**src/rtl/nonce_sweep_ctrl.sv**
```systemverilog
// nonce_sweep_ctrl
//   Walks the hash core through one block. Starting at start_nonce, it offers one
//   nonce per cycle up to and including end_nonce. It counts the nonces in flight,
//   pairs the in-order results with their nonces and reports the winning ones.
//
//   Optional build macro: STOP_ON_FIRST_EN
//     defined   - the first success ends issuing, as an abort would. The drain that
//                 follows still pulses done. Any later success is not reported.
//     undefined - the whole range is swept and every success is reported.
//
// Ports
//   clk, rst              clock (rising edge), synchronous active-low reset
//   start                 begin a sweep; sampled only while idle
//   start_nonce/end_nonce inclusive nonce range, sampled with start
//   abort                 cancel the sweep in progress
//   core_ready            core accepts an issue this cycle
//   issue_valid/_nonce    nonce offered to the core (transfer on valid && ready)
//   issue_new_block       marks the first issue of a sweep
//   res_valid/res_success in-order result from the core
//   found_valid/_nonce    one-cycle pulse with the winning nonce
//   busy                  controller not idle
//   done                  one-cycle pulse: sweep completed and drained, not aborted
//   err                   sticky: result arrived with nothing in flight
module nonce_sweep_ctrl #(
  parameter int unsigned PIPE_DEPTH = 64,
  parameter int unsigned COUNTBITS  = 6
) (
  input  logic        clk,
  input  logic        rst,
  input  logic        start,
  input  logic [31:0] start_nonce,
  input  logic [31:0] end_nonce,
  input  logic        abort,
  input  logic        core_ready,
  output logic        issue_valid,
  output logic [31:0] issue_nonce,
  output logic        issue_new_block,
  input  logic        res_valid,
  input  logic        res_success,
  output logic        found_valid,
  output logic [31:0] found_nonce,
  output logic        busy,
  output logic        done,
  output logic        err
);

  localparam logic [1:0] S_IDLE  = 2'd0;
  localparam logic [1:0] S_SWEEP = 2'd1;
  localparam logic [1:0] S_DRAIN = 2'd2;

  localparam logic [COUNTBITS:0] C_DEPTH = (COUNTBITS+1)'(PIPE_DEPTH);
  localparam logic [COUNTBITS:0] C_ONE   = (COUNTBITS+1)'(1);

  logic [1:0]         r_state;
  logic [32:0]        r_remaining;
  logic [31:0]        r_issue_nonce;
  logic [31:0]        r_res_nonce;
  logic [COUNTBITS:0] r_inflight;
  logic               r_aborted;
  logic               r_new_block;
  logic               r_found_valid;
  logic [31:0]        r_found_nonce;
  logic               r_done;
  logic               r_err;

  logic w_active;
  logic w_abort;
  logic w_res_ok;
  logic w_hit;
  logic w_report;
  logic w_stop;
  logic w_issue_valid;
  logic w_xfer;
  logic w_last;

  assign w_active = (r_state != S_IDLE);
  assign w_abort  = abort && w_active;
  // A result only counts when something is in flight; otherwise it is an error.
  assign w_res_ok = res_valid && (r_inflight != '0);
  // Results that arrive after an abort, or in the abort cycle itself, are discarded.
  assign w_hit    = w_res_ok && res_success && !r_aborted && !w_abort;

`ifdef STOP_ON_FIRST_EN
  logic r_stopped;
  assign w_report = w_hit && !r_stopped;
  // The first hit during SWEEP stops issuing in the same cycle, as abort does.
  assign w_stop   = w_report && (r_state == S_SWEEP);
`else
  assign w_report = w_hit;
  assign w_stop   = 1'b0;
`endif

  assign w_issue_valid = (r_state == S_SWEEP) && (r_inflight < C_DEPTH) && !abort && !w_stop;
  assign w_xfer        = w_issue_valid && core_ready;
  assign w_last        = w_xfer && (r_remaining == 33'd1);

  assign issue_valid     = w_issue_valid;
  assign issue_nonce     = r_issue_nonce;
  assign issue_new_block = r_new_block && w_issue_valid;
  assign found_valid     = r_found_valid;
  assign found_nonce     = r_found_nonce;
  assign busy            = w_active;
  assign done            = r_done;
  assign err             = r_err;

  always_ff @(posedge clk) begin
    if (!rst) begin
      r_state       <= S_IDLE;
      r_remaining   <= '0;
      r_issue_nonce <= '0;
      r_res_nonce   <= '0;
      r_inflight    <= '0;
      r_aborted     <= 1'b0;
      r_new_block   <= 1'b0;
      r_found_valid <= 1'b0;
      r_found_nonce <= '0;
      r_done        <= 1'b0;
      r_err         <= 1'b0;
`ifdef STOP_ON_FIRST_EN
      r_stopped     <= 1'b0;
`endif
    end else begin
      r_found_valid <= w_report;
      if (w_report) r_found_nonce <= r_res_nonce;
      r_done <= 1'b0;

      if (res_valid && (r_inflight == '0)) r_err <= 1'b1;

      // An issue and a result in the same cycle leave the count unchanged.
      case ({w_xfer, w_res_ok})
        2'b10:   r_inflight <= r_inflight + C_ONE;
        2'b01:   r_inflight <= r_inflight - C_ONE;
        default: r_inflight <= r_inflight;
      endcase

      if (w_res_ok) r_res_nonce <= r_res_nonce + 32'd1;

      if (w_xfer) begin
        r_issue_nonce <= r_issue_nonce + 32'd1;
        r_remaining   <= r_remaining - 33'd1;
        r_new_block   <= 1'b0;
      end

`ifdef STOP_ON_FIRST_EN
      if (w_report) r_stopped <= 1'b1;
`endif

      case (r_state)
        S_IDLE: begin
          if (start) begin
            r_state       <= S_SWEEP;
            r_issue_nonce <= start_nonce;
            r_res_nonce   <= start_nonce;
            // The count is held in 33 bits so that end == start-1 gives all 2^32 nonces.
            r_remaining   <= {1'b0, end_nonce - start_nonce} + 33'd1;
            r_aborted     <= 1'b0;
            r_new_block   <= 1'b1;
`ifdef STOP_ON_FIRST_EN
            r_stopped     <= 1'b0;
`endif
          end
        end
        S_SWEEP: begin
          if (w_abort) begin
            r_state   <= S_DRAIN;
            r_aborted <= 1'b1;
          end else if (w_last || w_stop) begin
            r_state <= S_DRAIN;
          end
        end
        S_DRAIN: begin
          if (w_abort) r_aborted <= 1'b1;
          if (r_inflight == '0) begin
            r_state <= S_IDLE;
            r_done  <= !(r_aborted || w_abort);
          end
        end
        default: r_state <= S_IDLE;
      endcase
    end
  end

endmodule

```
**config.mk**
```make
export PLATFORM = ihp-sg13g2
export DESIGN_NAME = nonce_sweep_ctrl
export DESIGN_NICKNAME = d
export VERILOG_FILES = /design/src/rtl/nonce_sweep_ctrl.sv
export SDC_FILE = /design/constraint.sdc
export NUM_CORES = 1
export LEC_CHECK = 0
export BUFFER_PORTS_ARGS = -buffer_cell sg13g2_buf_2
export CAP_MARGIN = 20
export CORE_MARGIN = 20
export CORE_UTILIZATION = 31
export CTS_CLUSTER_SIZE = 4
export DETAILED_ROUTE_END_ITERATION = 16
export PLACE_DENSITY_LB_ADDON = 0.08
export SETUP_SLACK_MARGIN = 0.05
export SLEW_MARGIN = 20
export SYNTH_ARGS = -nofsm -noshare
export SYNTH_HDL_FRONTEND = slang
export SYNTH_SLANG_ARGS = --single-unit
```
**constraint.sdc**
```tcl
create_clock -name clk -period 3.8 [get_ports clk]
set_input_delay 0.38 -clock clk [delete_from_list [all_inputs] [get_ports clk]]
set_output_delay 0.38 -clock clk [all_outputs]
set_load 0.005 [all_outputs]
```
After elaboration in Yosys (flattened, before gate mapping)
Index checks and enable logic that the tools add are counted.
Widths: inputs -> output; s select.
{"block": "totals", "reg_bits": 143, "latchBits": 0, "mem_bits_rw": 0, "rom_bits": 0, "input_bits": 71, "out_inout_bits": 70, "wordCells": 75, "n_memories": 0}
{"block": "classes", "n_addsub": 7, "multipliers": 0, "n_div": 0, "magnitude_cmp": 1, "eq_ne": 9, "shifts": 0, "muxes": 21, "bitwise_logic": 0, "n_reduce_logical": 26}
{"cell": "$mux 32", "count": 6}
{"cell": "$mux 33", "count": 3}
{"cell": "$add 32x1->32 const B", "count": 2}
{"cell": "$add 32x1->33 const B", "count": 1}
{"cell": "$eq 33x1->1 const B", "count": 1}
{"cell": "$sub 33x1->33 const B", "count": 1}
{"cell": "$sub 32x32->32", "count": 1}
{"cell": "$pmux 7 s2", "count": 1}
{"cell": "$logic_and 1x1->1", "count": 11}
{"cell": "$reduce_and 3->1", "count": 3}
{"cell": "$mux 2", "count": 4}
{"cell": "$add 7x1->7 const B", "count": 1}
{"cell": "$logic_not 7->1", "count": 1}
{"cell": "$lt 7x7->1 const B", "count": 1}
{"cell": "$reduce_bool 7->1", "count": 1}
{"cell": "$sub 7x1->7 const B", "count": 1}
{"cell": "$pmux 2 s3", "count": 1}
{"cell": "$reduce_bool 2->1", "count": 3}
{"cell": "$mux 1", "count": 5}
{"cell": "$eq 2x1->1 const B", "count": 2}
{"cell": "$eq 2x2->1 const B", "count": 2}
{"cell": "$logic_not 1->1", "count": 4}
{"cell": "$ne 2x2->1 const B", "count": 2}
{"cell": "$ne 3x3->1 const B", "count": 1}
{"cell": "other kinds (5)", "count": 5}

Depth between registers and ports, before layout
Gate-level depths: netlist of the first run.
{"block": "logic_depth", "word_depth": 8, "mapped_depth": 19, "mapped_depth_nobuf": 13}

Worst setup path before layout of the first run
No wires, ideal clock.
{"block": "synth_timing", "path_type": "input-to-reg", "startpoint": "in end_nonce[3]", "endpoint": "reg r_remaining[30]", "setup_time_ns": 0.139, "arrival_ns": 2.817, "required_ns": 3.661, "path_slack_ns": 0.844, "path_stages": 17, "n_path_buf": 4, "cell_sequence": "buf_1 xnor2_1 nand3_1 a21o_1 a221oi_1 buf_2 a221oi_1 buf_2 o21ai_1 buf_4 mux2_1 o21ai_1 nand4_1 nor4_2 mux2_1 or4_1 a221oi_1"}
{"block": "synth_via", "elab_chain_cells": 4}
{"element": "from (decl)", "line": "32", "rtl": "input logic [31:0] end_nonce,"}
{"element": "$sub 32x32->32", "line": "155", "rtl": "r_remaining <= {1'b0, end_nonce - start_nonce} + 33'd1;"}
{"element": "$add 32x1->33", "line": "155"}
{"element": "$mux 33", "line": "150", "rtl": "if (start) begin"}
{"element": "$mux 33", "line": "148", "rtl": "case (r_state)"}
{"element": "to (signal assigned)", "line": "140", "rtl": "r_remaining <= r_remaining - 33'd1;"}
{"element": "to (signal assigned)", "line": "155"}
{"element": "to (decl)", "line": "55", "rtl": "logic [32:0] r_remaining;"}
No other way between the ends.
A chain may end at the register's enable or synchronous reset.

Worst setup path in the final report of the first run
{"block": "layout_timing", "startpoint": "reg r_state[1]", "endpoint": "reg r_issue_nonce[30], in the netlist issue_nonce[30]"}
{"block": "layout_via", "elab_chain_cells": 7, "word_cells_on_any_way": 8, "cone_classes": "eq/ne (1); mux (3); reduce/logical (4)"}
{"element": "from (decl)", "line": "54", "rtl": "logic [1:0] r_state;"}
{"element": "from (signal assigned)", "line": "108", "rtl": "r_state <= S_IDLE;"}
{"element": "from (signal assigned)", "line": "151", "rtl": "r_state <= S_SWEEP;"}
{"element": "from (signal assigned)", "line": "165", "rtl": "r_state <= S_DRAIN;"}
{"element": "$eq 2x1->1", "line": "93", "rtl": "assign w_issue_valid = (r_state == S_SWEEP) && (r_inflight < C_DEPTH) && !abort && !w_stop;"}
{"element": "$logic_and 1x1->1 (2 in a row)", "line": "93"}
{"element": "$logic_and 1x1->1", "line": "94", "rtl": "assign w_xfer = w_issue_valid && core_ready;"}
{"element": "$mux 32", "line": "138", "rtl": "if (w_xfer) begin"}
{"element": "$mux 32", "line": "150"}
{"element": "$mux 32 (*)", "line": "148"}
{"element": "to (signal assigned)", "line": "139", "rtl": "r_issue_nonce <= r_issue_nonce + 32'd1;"}
{"element": "to (signal assigned)", "line": "152", "rtl": "r_issue_nonce <= start_nonce;"}
{"element": "to (decl)", "line": "56", "rtl": "logic [31:0] r_issue_nonce;"}
Mark *: on every way between the ends. The rest lies on a longest branch, timed or not.

==> results.rst, run 1 <==
.. list-table::
   :header-rows: 1

   * - Metric
     - Value
   * - Worst vdd ir
     - 4650 uV
   * - Crit path max-delay family
     - simple AND/OR/NAND/NOR gates
   * - Terminus of the critical flop-to-flop path
     - issue_nonce[30]
   * - Number of distinct library cells after synthesis
     - 36
   * - DR WL Metal4
     - 590 um
   * - # hold bufs at CTS
     - 0
   * - Final Slew Violations
     - 0
   * - Minimum clock period after layout
     - 3.12 ns
   * - # diodes
     - 0
   * - Path type of the worst setup path
     - flop to flop
   * - Simple-gate portion of the synthesized area
     - 26.1%
   * - Worst setup slack before clock tree synthesis
     - 0.381 ns
   * - Number of setup violations in the final report
     - 0
   * - Setup ws final
     - 0.682 ns
   * - Cts repair resizes
     - 0
   * - Aggregate global-route resource usage
     - 7.22%
   * - Number of sinks driven by the clock tree
     - 143
   * - Pre-Repair DR Iteration Count
     - 4
   * - Number of buffers inserted to repair setup after CTS
     - 0
   * - Relative slew slack
     - 77.7%
   * - Metal3 Routed Length
     - 20.3 mm
   * - Number of global-route vias before repair
     - 9,884
   * - Largest driver fanout on the critical path
     - 6
   * - Yosys synthesis warning count
     - 1
   * - Synthesis-to-layout area growth
     - 18.3%
   * - Outcome
     - complete, but fails checks
   * - Clock insertion delay at the later pin of the skew report
     - 0.39 ns
   * - Nets
     - 1,715
   * - Crit path top cell by count
     - nand4_1
   * - Biggest area consumer among synthesized cells
     - dfrbpq_1
   * - FP Rows
     - 64
   * - Startpoint types
     - flop
   * - Post-detailed-placement cell area
     - approximately 21,000 sq um
   * - Number of buffers created by CTS
     - 49
   * - Main combinational cell family by area after synthesis
     - simple AND/OR/NAND/NOR gates
   * - Fraction of final layout cells with drive strength greater than 1
     - 12.4%
   * - Routability Congestion
     - a little under 0.5
   * - WL final
     - about 45 mm
   * - Total DRC errors in the routed layout
     - 0
   * - # Max-Cap Violations
     - 0
   * - Start point of the worst hold path
     - rst
   * - Synth top area cells
     - dfrbpq_1 37%, a21oi_1 7.4%, xnor2_1 6.8%, o21ai_1 5.3%, nor2_1 4.3%
   * - Length of routed wiring on Metal2
     - 24.5 mm
   * - Number of top-level pins
     - approximately 140
   * - Detailed-route via count
     - 9,672
   * - Buffer cell driving the clock tree root
     - buf_8
   * - Proportion of synthesized chip area in sequential cells
     - a little under two fifths
   * - Max Freq
     - 0.321 GHz
   * - Pin count of the biggest net entering global routing
     - 17
   * - Netlist area before placement
     - 19,000 sq um
   * - List of cells traversed by the critical path
     - or2_1, nor4_2, nand4_1, nor4_2, nand4_1, nor4_2, nand4_1, nor2_2, and4_1, and4_1, nand4_1, xor2_1, a21oi_1
   * - Endpoint with the worst hold slack
     - found_nonce[1]
   * - Fraction of synthesized cell area in xor and xnor cells
     - 9.99%
   * - Worst-path clk slew
     - 0.03 ns
   * - Global-route wire length before repair
     - 68.2 mm
   * - TritonCTS clock tree
     - built
   * - Number of failing hold endpoints at the final stage
     - 0
   * - Worst Path Required
     - 4.05 ns
   * - Initial antenna violation count
     - 0
   * - Crit path DAT
     - approximately 3.4 ns
   * - Area of all placed cells without fillers
     - 22,500 sq um
   * - Number of max-fanout violations in the final report
     - 1
   * - Max Root-Sink Buffers
     - 3
   * - DIE HEIGHT
     - 288 um
   * - Number of levels the H-tree was split into
     - 5
   * - Largest incremental delay on the critical path
     - 0.33 ns
   * - Mean instance size in the synthesized netlist
     - 14.2 sq um
   * - Flop and latch count out of synthesis
     - 143
   * - Total global routing overflow
     - 0
   * - Unrepaired setup endpoints after global routing
     - no
   * - Crit end category
     - flop
   * - Core Box Area
     - between 50,000 and 60,000 sq um
   * - WL per Instance
     - approximately 27 um
   * - Slowest CP cell
     - nand4_1
   * - Mux contribution to synthesized area
     - 3.62%
   * - Worst Clk Skew
     - ~0.018 ns
   * - Compound-gate portion of the synthesized area
     - 16.8%
   * - Number of instances on the worst hold path
     - 2
   * - Number of buffer and inverter instances along the worst setup path
     - 0
   * - X dimension of the die
     - 288 um
   * - Top-area cell type share of the netlist area
     - 36.8%
   * - Worst-case hold slack
     - 0.217 ns
   * - Number of tap instances
     - 0
   * - Startpoint of the most critical register-to-register path
     - r_state[1]
   * - Power density over cell area
     - about 230 nW/um^2
   * - Die Area
     - between 80,000 and 90,000 sq um
   * - Classification of the worst-slack hold path
     - primary input to flop
   * - Vias per cell
     - 5.84
   * - Final TNS setup
     - 0 ns
   * - Final worst path period share
     - 82.0%
   * - Leak
     - 2420 nW
   * - DRC violation total after the first TritonRoute iteration
     - 449
   * - Worst reg-to-reg path cell count
     - 13
   * - Slew of the pin with the lowest slew margin
     - around 0.56 ns
   * - Starting Density
     - 31.8%
   * - Antenna Violating Nets Remaining
     - 0
   * - Register-to-register setup slack
     - a little under 0.7 ns
   * - PortBufs
     - 140
   * - Violations in the final reports
     - max-fanout violations
   * - Detailed placer's ending HPWL
     - 37.6 mm
   * - Gate count of the mapped netlist
     - ~1,300
-- cell families after synthesis --
family          Yosys count
compound gates          325
simple gates            542
mux                      38
flops                   143
other cells               1
xor+xnor                131
buf+inv                 159
-- registers in the layout, indices dropped and copies added, names as in the netlist --
signal       count
r_remaining     33
done             1
found_nonce     32
r_aborted        1
err              1
r_res_nonce     32
issue_nonce     32
r_inflight       7
found_valid      1
r_state          2
r_new_block      1
-- per-stage QoR --
stage,total power [mW],cells,utilization (%)
6_report,5.16,1657,37.6
5_1_grt,5.41,1657,37.6
4_1_cts,5.21,1657,37.6
3_5_place_dp,3.36,1593,35.0
3_3_place_gp,3.36,1593,35.0
2_1_floorplan,3.11,1481,-
-- power by group --
part / total [mW] / internal [mW] / switching (mW)
combinational: 0.934 / 0.400 / 0.534
sequential: 2.40 / 2.29 / 0.110
clock: 1.83 / 1.26 / 0.571
total: 5.16 / 3.95 / 1.21
-- synthesized netlist by cell type --
| cell | number |
|---|---|
| a21o_1 | 25 |
| a21oi_1 | 155 |
| a21oi_2 | 2 |
| a221oi_1 | 26 |
| a22oi_1 | 6 |
| and2_1 | 41 |
| and3_1 | 12 |
| and4_1 | 9 |
| and4_2 | 2 |
| buf_1 | 71 |
| buf_16 | 1 |
| buf_2 | 15 |
| buf_4 | 4 |
| buf_8 | 7 |
| dfrbpq_1 | 143 |
| inv_1 | 61 |
| mux2_1 | 38 |
| nand2_1 | 81 |
| nand2b_1 | 46 |
| nand3_1 | 38 |
| nand3b_1 | 4 |
| nand4_1 | 27 |
| nor2_1 | 113 |
| nor2_2 | 1 |
| nor2b_1 | 56 |
| nor2b_2 | 1 |
| nor3_1 | 42 |
| nor4_1 | 22 |
| nor4_2 | 9 |
| o21ai_1 | 111 |
| or2_1 | 20 |
| or3_1 | 10 |
| or4_1 | 8 |
| tiehi | 1 |
| xnor2_1 | 89 |
| xor2_1 | 42 |
-- cell type report --
class | instances | area, sq um
fillers | 3952 | 37300
multi-input cells | 1036 | 10800
flip-flops and latches | 143 | 7010
repair buffers | 210 | 1780
clock buffers | 49 | 1500
tie cells | 143 | 1040
inverters | 61 | 332
clock inverters | 15 | 81.6
-- metal layers --
layer   global-route usage [%]  share of wire, %
Metal3                    11.9                45
Metal2                    17.6                54
Metal4                       0               1.3
Metal5                       0                 0
-- worst max-delay path by stage --
stage                              start               to  slack (ns)  cells past startpoint
after global routing          r_state[1]  issue_nonce[30]        0.42                     13
after detailed placement  start_nonce[4]  r_remaining[30]        0.38                     15
after global placement    start_nonce[4]  r_remaining[30]        0.51                     15
after floorplan             end_nonce[3]  r_remaining[30]        0.84                     17
final                         r_state[1]  issue_nonce[30]        0.68                     13
after CTS                     r_state[1]  issue_nonce[30]        0.65                     13
-- cells in the final DEF, fill, tap and decap left out --
master	synthesis	layout
a21oi_1	155	155
dfrbpq_1	143	143
tiehi	1	143
buf_2	15	141
nor2_1	113	113
o21ai_1	111	111
xnor2_1	89	89
nand2_1	81	81
inv_1	61	76
buf_1	71	69
nor2b_1	56	56
nand2b_1	46	46
nor3_1	42	42
xor2_1	42	42
and2_1	41	41
nand3_1	38	38
mux2_1	38	38
buf_8	7	33
nand4_1	27	27
a221oi_1	26	26
a21o_1	25	25
nor4_1	22	22
or2_1	20	20
buf_16	1	16
and3_1	12	12
or3_1	10	10
nor4_2	9	9
and4_1	9	9
or4_1	8	8
a22oi_1	6	6
nand3b_1	4	4
a21oi_2	2	2
and4_2	2	2
nor2b_2	1	1
nor2_2	1	1
No activity file was read; power rests on OpenSTA's default activity.
==> inputs of run 2 (changes only) <==
ABC_AREA = 1   (was not set)
clock period = 3.1 ns   (was 3.8 ns; I/O delays follow)
==> run 2 against run 1 <==
The run ends with max-fanout violations, negative setup slack unresolved. Clock skew is 0.012 ns lower. First-iteration DRC count is 31% lower. Largest cell class unchanged. Largest power group unchanged. Global-route usage is 0.26 points lower. Register-to-register slack worse by 0.85 ns. Total power is 24% higher. Worst setup slack worse by 0.85 ns. Design area is 2.1% higher. Critical endpoint is now issue_nonce[19]. Final cell count is 14% higher.
==> results.rst, run 2 <==
.. list-table::
   :header-rows: 1

   * - Metric
     - Value
   * - Number of sinks driven by the clock tree
     - 143 (unchanged)
   * - # hold bufs at CTS
     - 0 (unchanged)
   * - Total DRC errors in the routed layout
     - 0 (unchanged)
   * - Path type of the worst setup path
     - flop to flop
   * - X dimension of the die
     - 274 um (-4.9%)
   * - Power density over cell area
     - 278 nW/um^2 (+21%)
   * - Most repeated cell in the gate-level netlist after synthesis
     - nand2_1
   * - Number of instances on the worst hold path
     - 3 (+1)
   * - Biggest area consumer among synthesized cells
     - dfrbpq_1
   * - Metal3 Routed Length
     - 17.8 mm (-12%)
   * - Detailed placer's ending HPWL
     - 32.9 mm (-13%)
   * - Final standard cell count with taps included and fillers excluded
     - 1,882 (+14%)
   * - Final Slew Violations
     - 0 (unchanged)
   * - Largest incremental delay on the critical path
     - 0.19 ns (-0.14 ns)
   * - Cell count after placement
     - 1,763 (+11%)
   * - Aggregate global-route resource usage
     - 6.96% (-0.26 points)
   * - Most frequent cells in the layout
     - 302 x buf_1, 168 x inv_1, 161 x nand2_1
   * - WL per Instance
     - 21.5 um (-21%)
   * - # diodes
     - 0 (unchanged)
   * - Worst-case hold slack
     - 0.162 ns (-0.0543 ns)
   * - Flop and latch count out of synthesis
     - 143 (unchanged)
   * - Die Area
     - 74,900 sq um (-9.6%)
   * - Startpoint types
     - flop
   * - Largest driver fanout on the critical path
     - 2 (-4)
   * - Pre-Repair DR Iteration Count
     - 4 (unchanged)
   * - Worst reg-to-reg path cell count
     - 52 (+39)
   * - Number of global-route vias before repair
     - 9,736 (-1.5%)
   * - Initial antenna violation count
     - 0 (unchanged)
   * - Slew of the pin with the lowest slew margin
     - 0.450 ns (-0.110 ns)
   * - Vias per cell
     - 4.98 (-15%)
   * - Worst Clk Skew
     - 0.00608 ns (-0.0121 ns)
   * - Number of distinct library cells after synthesis
     - 32 (-11%)
   * - Outcome
     - complete, but fails checks
   * - Number of failing hold endpoints at the final stage
     - 0 (unchanged)
   * - Number of top-level pins
     - 141 (unchanged)
   * - Mean instance size in the synthesized netlist
     - 13.3 sq um (-6.7%)
   * - # Max-Cap Violations
     - 0 (unchanged)
   * - Max Freq
     - 0.306 GHz (-4.6%)
   * - Leak
     - 2010 nW (-17%)
   * - Minimum clock period after layout
     - 3.27 ns (+0.151 ns)
   * - Top FF cell, synth
     - dfrbpq_1
   * - Internal
     - 4.90 mW (+24%)
   * - Final TNS setup
     - -0.361 ns (-0.361 ns)
   * - Fraction of final layout cells with drive strength greater than 1
     - 20.1% (+7.8 points)
   * - Routability Congestion
     - 0.541 (+12%)
   * - DIE HEIGHT
     - 274 um (-4.9%)
   * - Slowest CP cell
     - dfrbpq_2
   * - Proportion of synthesized chip area in sequential cells
     - 41.4% (+4.6 points)
   * - Gate count of the mapped netlist
     - 1,276 (-4.7%)
   * - Power share of the clock group
     - 35.2% (-0.3 points)
   * - Commonest non-fill, non-tap cell in the layout
     - buf_1
   * - Violations in the final reports
     - max-fanout violations, negative setup slack
   * - Nets
     - 1,940 (+13%)
   * - Crit path DAT
     - 3.51 ns (+0.14 ns)
   * - Buffer cell driving the clock tree root
     - buf_8
   * - Detailed-route via count
     - 9,367 (-3.2%)
   * - Yosys synthesis warning count
     - 1 (unchanged)
   * - Worst-path clk slew
     - 0.03 ns (about the same)
   * - Global-route wire length before repair
     - 61.3 mm (-10%)
   * - FP Rows
     - 61 (-4.7%)
   * - Top-area cell type share of the netlist area
     - 41.4% (+4.6 points)
   * - Worst setup slack before clock tree synthesis
     - -0.292 ns (-0.674 ns)
   * - Leading cell types by count after synthesis
     - 185 x nand2_1, 175 x inv_1, 153 x a21oi_1
   * - DRC violation total after the first TritonRoute iteration
     - 309 (-31%)
   * - Starting Density
     - 31.5% (-0.37 points)
   * - Total power
     - 6.38 mW (+24%)
   * - Clock insertion delay at the later pin of the skew report
     - 0.37 ns (-0.02 ns)
   * - Number of buffers created by CTS
     - 49 (unchanged)
   * - Synth top area cells
     - dfrbpq_1 41%, a21oi_1 8.2%, nand2_1 7.9%, nand3_1 5.9%, inv_1 5.6%
   * - Final worst path period share
     - 105% (+23 points)
   * - Antenna Violating Nets Remaining
     - 0 (unchanged)
   * - Top reg by flops
     - r_remaining
   * - Post-detailed-placement cell area
     - 20,700 sq um (-1.2%)
   * - Number of levels the H-tree was split into
     - 5 (unchanged)
   * - Register-to-register setup slack
     - -0.17 ns (-0.85 ns)
   * - Crit end category
     - flop
   * - Area of all placed cells without fillers
     - 23,000 sq um (+2.1%)
   * - Netlist area before placement
     - 16,900 sq um (-11%)
   * - Number of max-fanout violations in the final report
     - 1 (unchanged)
   * - PortBufs
     - 140 (unchanged)
   * - Total global routing overflow
     - 0 (unchanged)
   * - TritonCTS clock tree
     - built
   * - Classification of the worst-slack hold path
     - primary input to flop
   * - Length of routed wiring on Metal2
     - 22.4 mm (-8.4%)
   * - Synthesis-to-layout area growth
     - 35.8%
   * - Unrepaired setup endpoints after global routing
     - yes
   * - Sw Ratio
     - 23.2% (-0.36 points)
   * - Worst Path Required
     - 3.34 ns (-0.71 ns)
   * - Flip-flop count of the largest register, all copies and words added
     - 33 (unchanged)
   * - DR WL Metal4
     - 242 um (-59%)
   * - Post-Route Utilization
     - 42.7% (+5.1 points)
   * - Pin count of the biggest net entering global routing
     - 17 (unchanged)
   * - Setup ws final
     - -0.169 ns (-0.851 ns)
   * - Relative slew slack
     - 82.1% (+4.4 points)
   * - Switch Pwr
     - 1.48 mW (+22%)
   * - Combinational power share
     - 18.3% (+0.2 points)
   * - Seq pwr share
     - 46.4% (about the same)
   * - Worst vdd ir
     - 6100 uV (+31%)
   * - Crit path top cell by count
     - nor2_2
   * - Core Box Area
     - 53,800 sq um (-10%)
   * - Number of setup violations in the final report
     - 5 (+5)
   * - WL final
     - 40.5 mm (-11%)
   * - Number of tap instances
     - 0 (unchanged)
   * - Max Root-Sink Buffers
     - 3 (unchanged)
run 2: cell types whose count changed after synthesis, sizes merged, moves of 36 or more:
cell   before  now
nand2      81  224
inv        61  192
nand3      38  110
o21ai     111   52
buf        98   46
xnor2      89   50
mux2       38    0
and2       41    5
run 2: repair_timing:
item,in CTS,in global routing
gates resized for setup,1,82
endpoints found under the setup margin,3,27
pin swaps,2,46
setup buffers,4,51
run 2: layout make-up:
class,count,area (sq um)
Clock buffer,49,1500
Clock inverter,15,81.6
Fill cell,3544,30800
Inverter,192,1140
Multi-Input combinational cell,894,8580
Sequential cell,143,7020
Tie cell,143,1040
Timing Repair Buffer,446,3610
run 2: path summary, 6_finish.rpt:
| kind | startpoint | end |
|---|---|---|
| setup / recovery | r_state[0] | issue_nonce[19] |
| hold / removal | start_nonce[31] | issue_nonce[31] |
| setup reg to reg | r_state[0] | issue_nonce[19] |
| hold reg to reg | found_nonce[2] | found_nonce[2] |
run 2: cells by family after synthesis:
kind of cell | count (synthesis) | share of synthesized area, %
buf+inv | 238 | 8.84
other cells | 1 | 0.0429
simple gates | 580 | 29.8
flops | 143 | 41.4
xor+xnor | 65 | 5.58
compound gates | 249 | 14.3
run 2: power by group through the flow:
stage | clock network, mW | registers, mW | logic [mW]
after global placement | 0 | 2.97 | 1.14
final | 2.25 | 2.96 | 1.17
after detailed placement | 0 | 2.98 | 1.15
after CTS | 2.29 | 2.96 | 1.15
after global routing | 2.38 | 2.99 | 1.33
after floorplan | 0 | 2.96 | 0.724
run 2: worst max-delay path, delay by kind of cell (launching register included):
| family | cells | cell delay [ns] |
|---|---|---|
| AOI/OAI and AO/OA | 1 | 0.07 |
| buffers and inverters | 27 | 1.42 |
| DFF | 1 | 0.19 |
| and+or+nand+nor | 24 | 1.44 |
run 2: per-layer routing:
metal	track usage, %	vias to the layer above	share of wire, %
Metal1	-	5281	-
Metal2	16.8	4031	55
Metal3	11.6	53	44
Metal4	0	2	0.60
Metal5	0	-	0.017
==> inputs of run 3 (changes only) <==
clock period = 3.55 ns   (was 3.1 ns; I/O delays follow)
==> run 3 against run 2 <==
The run ends with max-fanout violations unresolved. Sequential cell count did not move. Core utilization fell by 2.6 points. Clock skew barely moved. Sequential share of layout area rose by 1.9 points. Via count fell by 4.7%. Worst setup slack improved by 0.34 ns. Non-clock buffer count fell by 152. Sequential power fell by 12%.
==> results.rst, run 3 (same netlist as run 2, synthesis figures left out) <==
.. list-table::
   :header-rows: 1

   * - Metric
     - Value
   * - PortBufs
     - 140 (unchanged)
   * - Number of sinks driven by the clock tree
     - 143 (unchanged)
   * - Max Freq
     - 0.296 GHz (-3.2%)
   * - Relative slew slack
     - 83.6% (+1.5 points)
   * - Aggregate global-route resource usage
     - 6.89% (-0.077 points)
   * - Number of failing hold endpoints at the final stage
     - 0 (unchanged)
   * - Total global routing overflow
     - 0 (unchanged)
   * - Final Slew Violations
     - 0 (unchanged)
   * - Crit path capture
     - issue_nonce[17]
   * - Metal4 track demand over resource in global routing
     - 0% (unchanged)
   * - Worst setup startpoint
     - r_state[1]
   * - FP Rows
     - 61 (unchanged)
   * - Worst vdd ir
     - 7700 uV (+26%)
   * - Number of global-route vias before repair
     - 9,270 (-4.8%)
   * - Startpoint of the most critical register-to-register path
     - r_state[1]
   * - Crit end category
     - flop
   * - Cell count along the critical path
     - 52 (unchanged)
   * - # Max-Cap Violations
     - 0 (unchanged)
   * - Final worst path period share
     - 95.2% (-10 points)
   * - Leak
     - 2080 nW (+3.7%)
   * - Metal2 global-route usage
     - 16.2% (-0.65 points)
   * - Die Area
     - 74,900 sq um (unchanged)
   * - Pin count of the biggest net entering global routing
     - 17 (unchanged)
   * - Detailed placer's ending HPWL
     - 32.4 mm (-1.5%)
   * - Number of max-fanout violations in the final report
     - 1 (unchanged)
   * - Flip-flop count of the largest register, all copies and words added
     - 33 (unchanged)
   * - Nets
     - 1,788 (-7.8%)
   * - Slowest CP cell
     - dfrbpq_2
   * - Crit path top cell by count
     - buf_1
   * - Startpoint types
     - flop
   * - Post-Route Utilization
     - 40.2% (-2.6 points)
   * - Slew of the pin with the lowest slew margin
     - 0.412 ns (-0.0372 ns)
   * - Worst reg-to-reg path cell count
     - 52 (unchanged)
   * - Number of tap instances
     - 0 (unchanged)
   * - Commonest non-fill, non-tap cell in the layout
     - inv_1
   * - Terminus of the critical flop-to-flop path
     - issue_nonce[17]
   * - Worst-path clk slew
     - 0.03 ns (about the same)
   * - Minimum clock period after layout
     - 3.38 ns (+0.110 ns)
   * - Worst-case hold slack
     - 0.173 ns (+0.0104 ns)
   * - Clock insertion delay at the later pin of the skew report
     - 0.37 ns (about the same)
   * - Top reg by flops
     - r_remaining
   * - Largest incremental delay on the critical path
     - 0.20 ns (about the same)
   * - Number of setup violations in the final report
     - 0 (-5)
   * - Metal3 Use GR
     - 11.8% (+0.24 points)
   * - Vias per cell
     - 5.16 (+3.7%)
   * - X dimension of the die
     - 274 um (unchanged)
   * - Crit path DAT
     - 3.62 ns (+0.11 ns)
   * - Worst Path Required
     - 3.79 ns (+0.45 ns)
   * - Global-route wire length before repair
     - 60.2 mm (-1.8%)
   * - DIE HEIGHT
     - 274 um (unchanged)
   * - Initial antenna violation count
     - 0 (unchanged)
   * - Buffer cell driving the clock tree root
     - buf_8
   * - Core Box Area
     - 53,800 sq um (unchanged)
   * - Power density over cell area
     - 255 nW/um^2 (-8.2%)
   * - Synthesis-to-layout area growth
     - 27.7%
   * - Total DRC errors in the routed layout
     - 0 (unchanged)
   * - Crit path max-delay family
     - buffers and inverters
   * - Unrepaired setup endpoints after global routing
     - yes
   * - Register-to-register setup slack
     - 0.17 ns (+0.34 ns)
   * - Classification of the worst-slack hold path
     - primary input to flop
   * - Starting Density
     - 31.5% (unchanged)
   * - Violations in the final reports
     - max-fanout violations
   * - Max Root-Sink Buffers
     - 3 (unchanged)
   * - Largest driver fanout on the critical path
     - 5 (+3)
   * - Number of top-level pins
     - 141 (unchanged)
   * - Number of levels the H-tree was split into
     - 5 (unchanged)
   * - Antenna Violating Nets Remaining
     - 0 (unchanged)
   * - Path type of the worst setup path
     - flop to flop
   * - Pre-Repair DR Iteration Count
     - 4 (unchanged)
   * - Number of buffers created by CTS
     - 49 (unchanged)
   * - # diodes
     - 0 (unchanged)
   * - WL final
     - 40.0 mm (-1.2%)
   * - Most frequent cells in the layout
     - 184 x inv_1, 178 x nand2_1, 153 x a21oi_1
   * - Detailed-route via count
     - 8,928 (-4.7%)
   * - TritonCTS clock tree
     - built
   * - DRC violation total after the first TritonRoute iteration
     - 330 (+6.8%)
   * - Routability Congestion
     - 0.537 (-0.91%)
   * - Worst Clk Skew
     - 0.00593 ns (-0.000154 ns)
   * - Number of buffer and inverter instances along the worst setup path
     - 29 (+7.4%)
   * - WL per Instance
     - 23.1 um (+7.5%)
   * - Outcome
     - complete, but fails checks
   * - Fraction of final layout cells with drive strength greater than 1
     - 19.3% (-0.83 points)
   * - Most heavily used metal layer in global routing
     - Metal2
[run 3: cell count changes in the layout (fill, tap and decap cells not counted), moves of 13 or more]
cell / before / now
buf_1: 302 / 151
inv_1: 168 / 184
inv_2: 35 / 22
nand2_1: 161 / 178
nand2_2: 63 / 46
[run 3: final cells by class]
cell class / count / area (sq um)
clock buffer: 49 / 1500
multi-input combinational: 894 / 8480
tie: 143 / 1040
sequential: 143 / 7020
timing repair buffer: 294 / 2390
clock inverter: 15 / 81.6
inverter: 192 / 1090
fill: 3571 / 32200
[run 3: worst register-to-register path: cells and delay by family (launching register included)]
family	cells	stage delay (ns)
AO/OA/AOI/OAI	1	0.09
buffers and inverters	29	1.57
flip-flops	1	0.20
AND/OR/NAND/NOR	22	1.37
[run 3: repair_timing]
action,4_1_cts,5_1_grt
setup buffers,0,55
hold buffers,0,0
endpoints found under the setup margin,0,11
resized for setup,0,30
hold endpoints to repair,0,0
[run 3: how the worst min path moves through the flow]
stage | slack [ns] | to | cells after the start | startpoint
global route | 0.14 | found_nonce[10] | 3 | rst
global placement | 0.27 | found_nonce[0] | 2 | found_nonce[0]
floorplan | 0.26 | r_inflight[6] | 2 | r_inflight[6]
CTS | 0.15 | found_nonce[10] | 3 | rst
detailed placement | 0.28 | r_inflight[6] | 2 | r_inflight[6]
finish | 0.17 | found_nonce[10] | 3 | rst
[run 3: through the flow]
stage / instance area (sq um) / setup TNS [ns] / total power, mW / cells / setup WS (ns)
2_1_floorplan: 18000 / 0 / 3.21 / 1418 / 0.336
3_3_place_gp: 19500 / 0 / 3.54 / 1611 / 0.0102
3_5_place_dp: 19500 / 0 / 3.55 / 1611 / 0.0160
4_1_cts: 21100 / 0 / 5.54 / 1675 / 0.182
5_1_grt: 21600 / -0.194 / 5.79 / 1730 / -0.108
6_report: 21600 / 0 / 5.51 / 1730 / 0.172
[run 3: routing by layer]
layer,routed length (um),vias to the layer above
Metal1,-,4986
Metal4,257,0
Metal5,0,-
Metal2,21400,3893
Metal3,18300,49
[run 3: power breakdown]
group	switching, mW	internal (mW)
clock	0.616	1.35
sequential	0.107	2.49
combinational	0.552	0.392
total	1.28	4.23
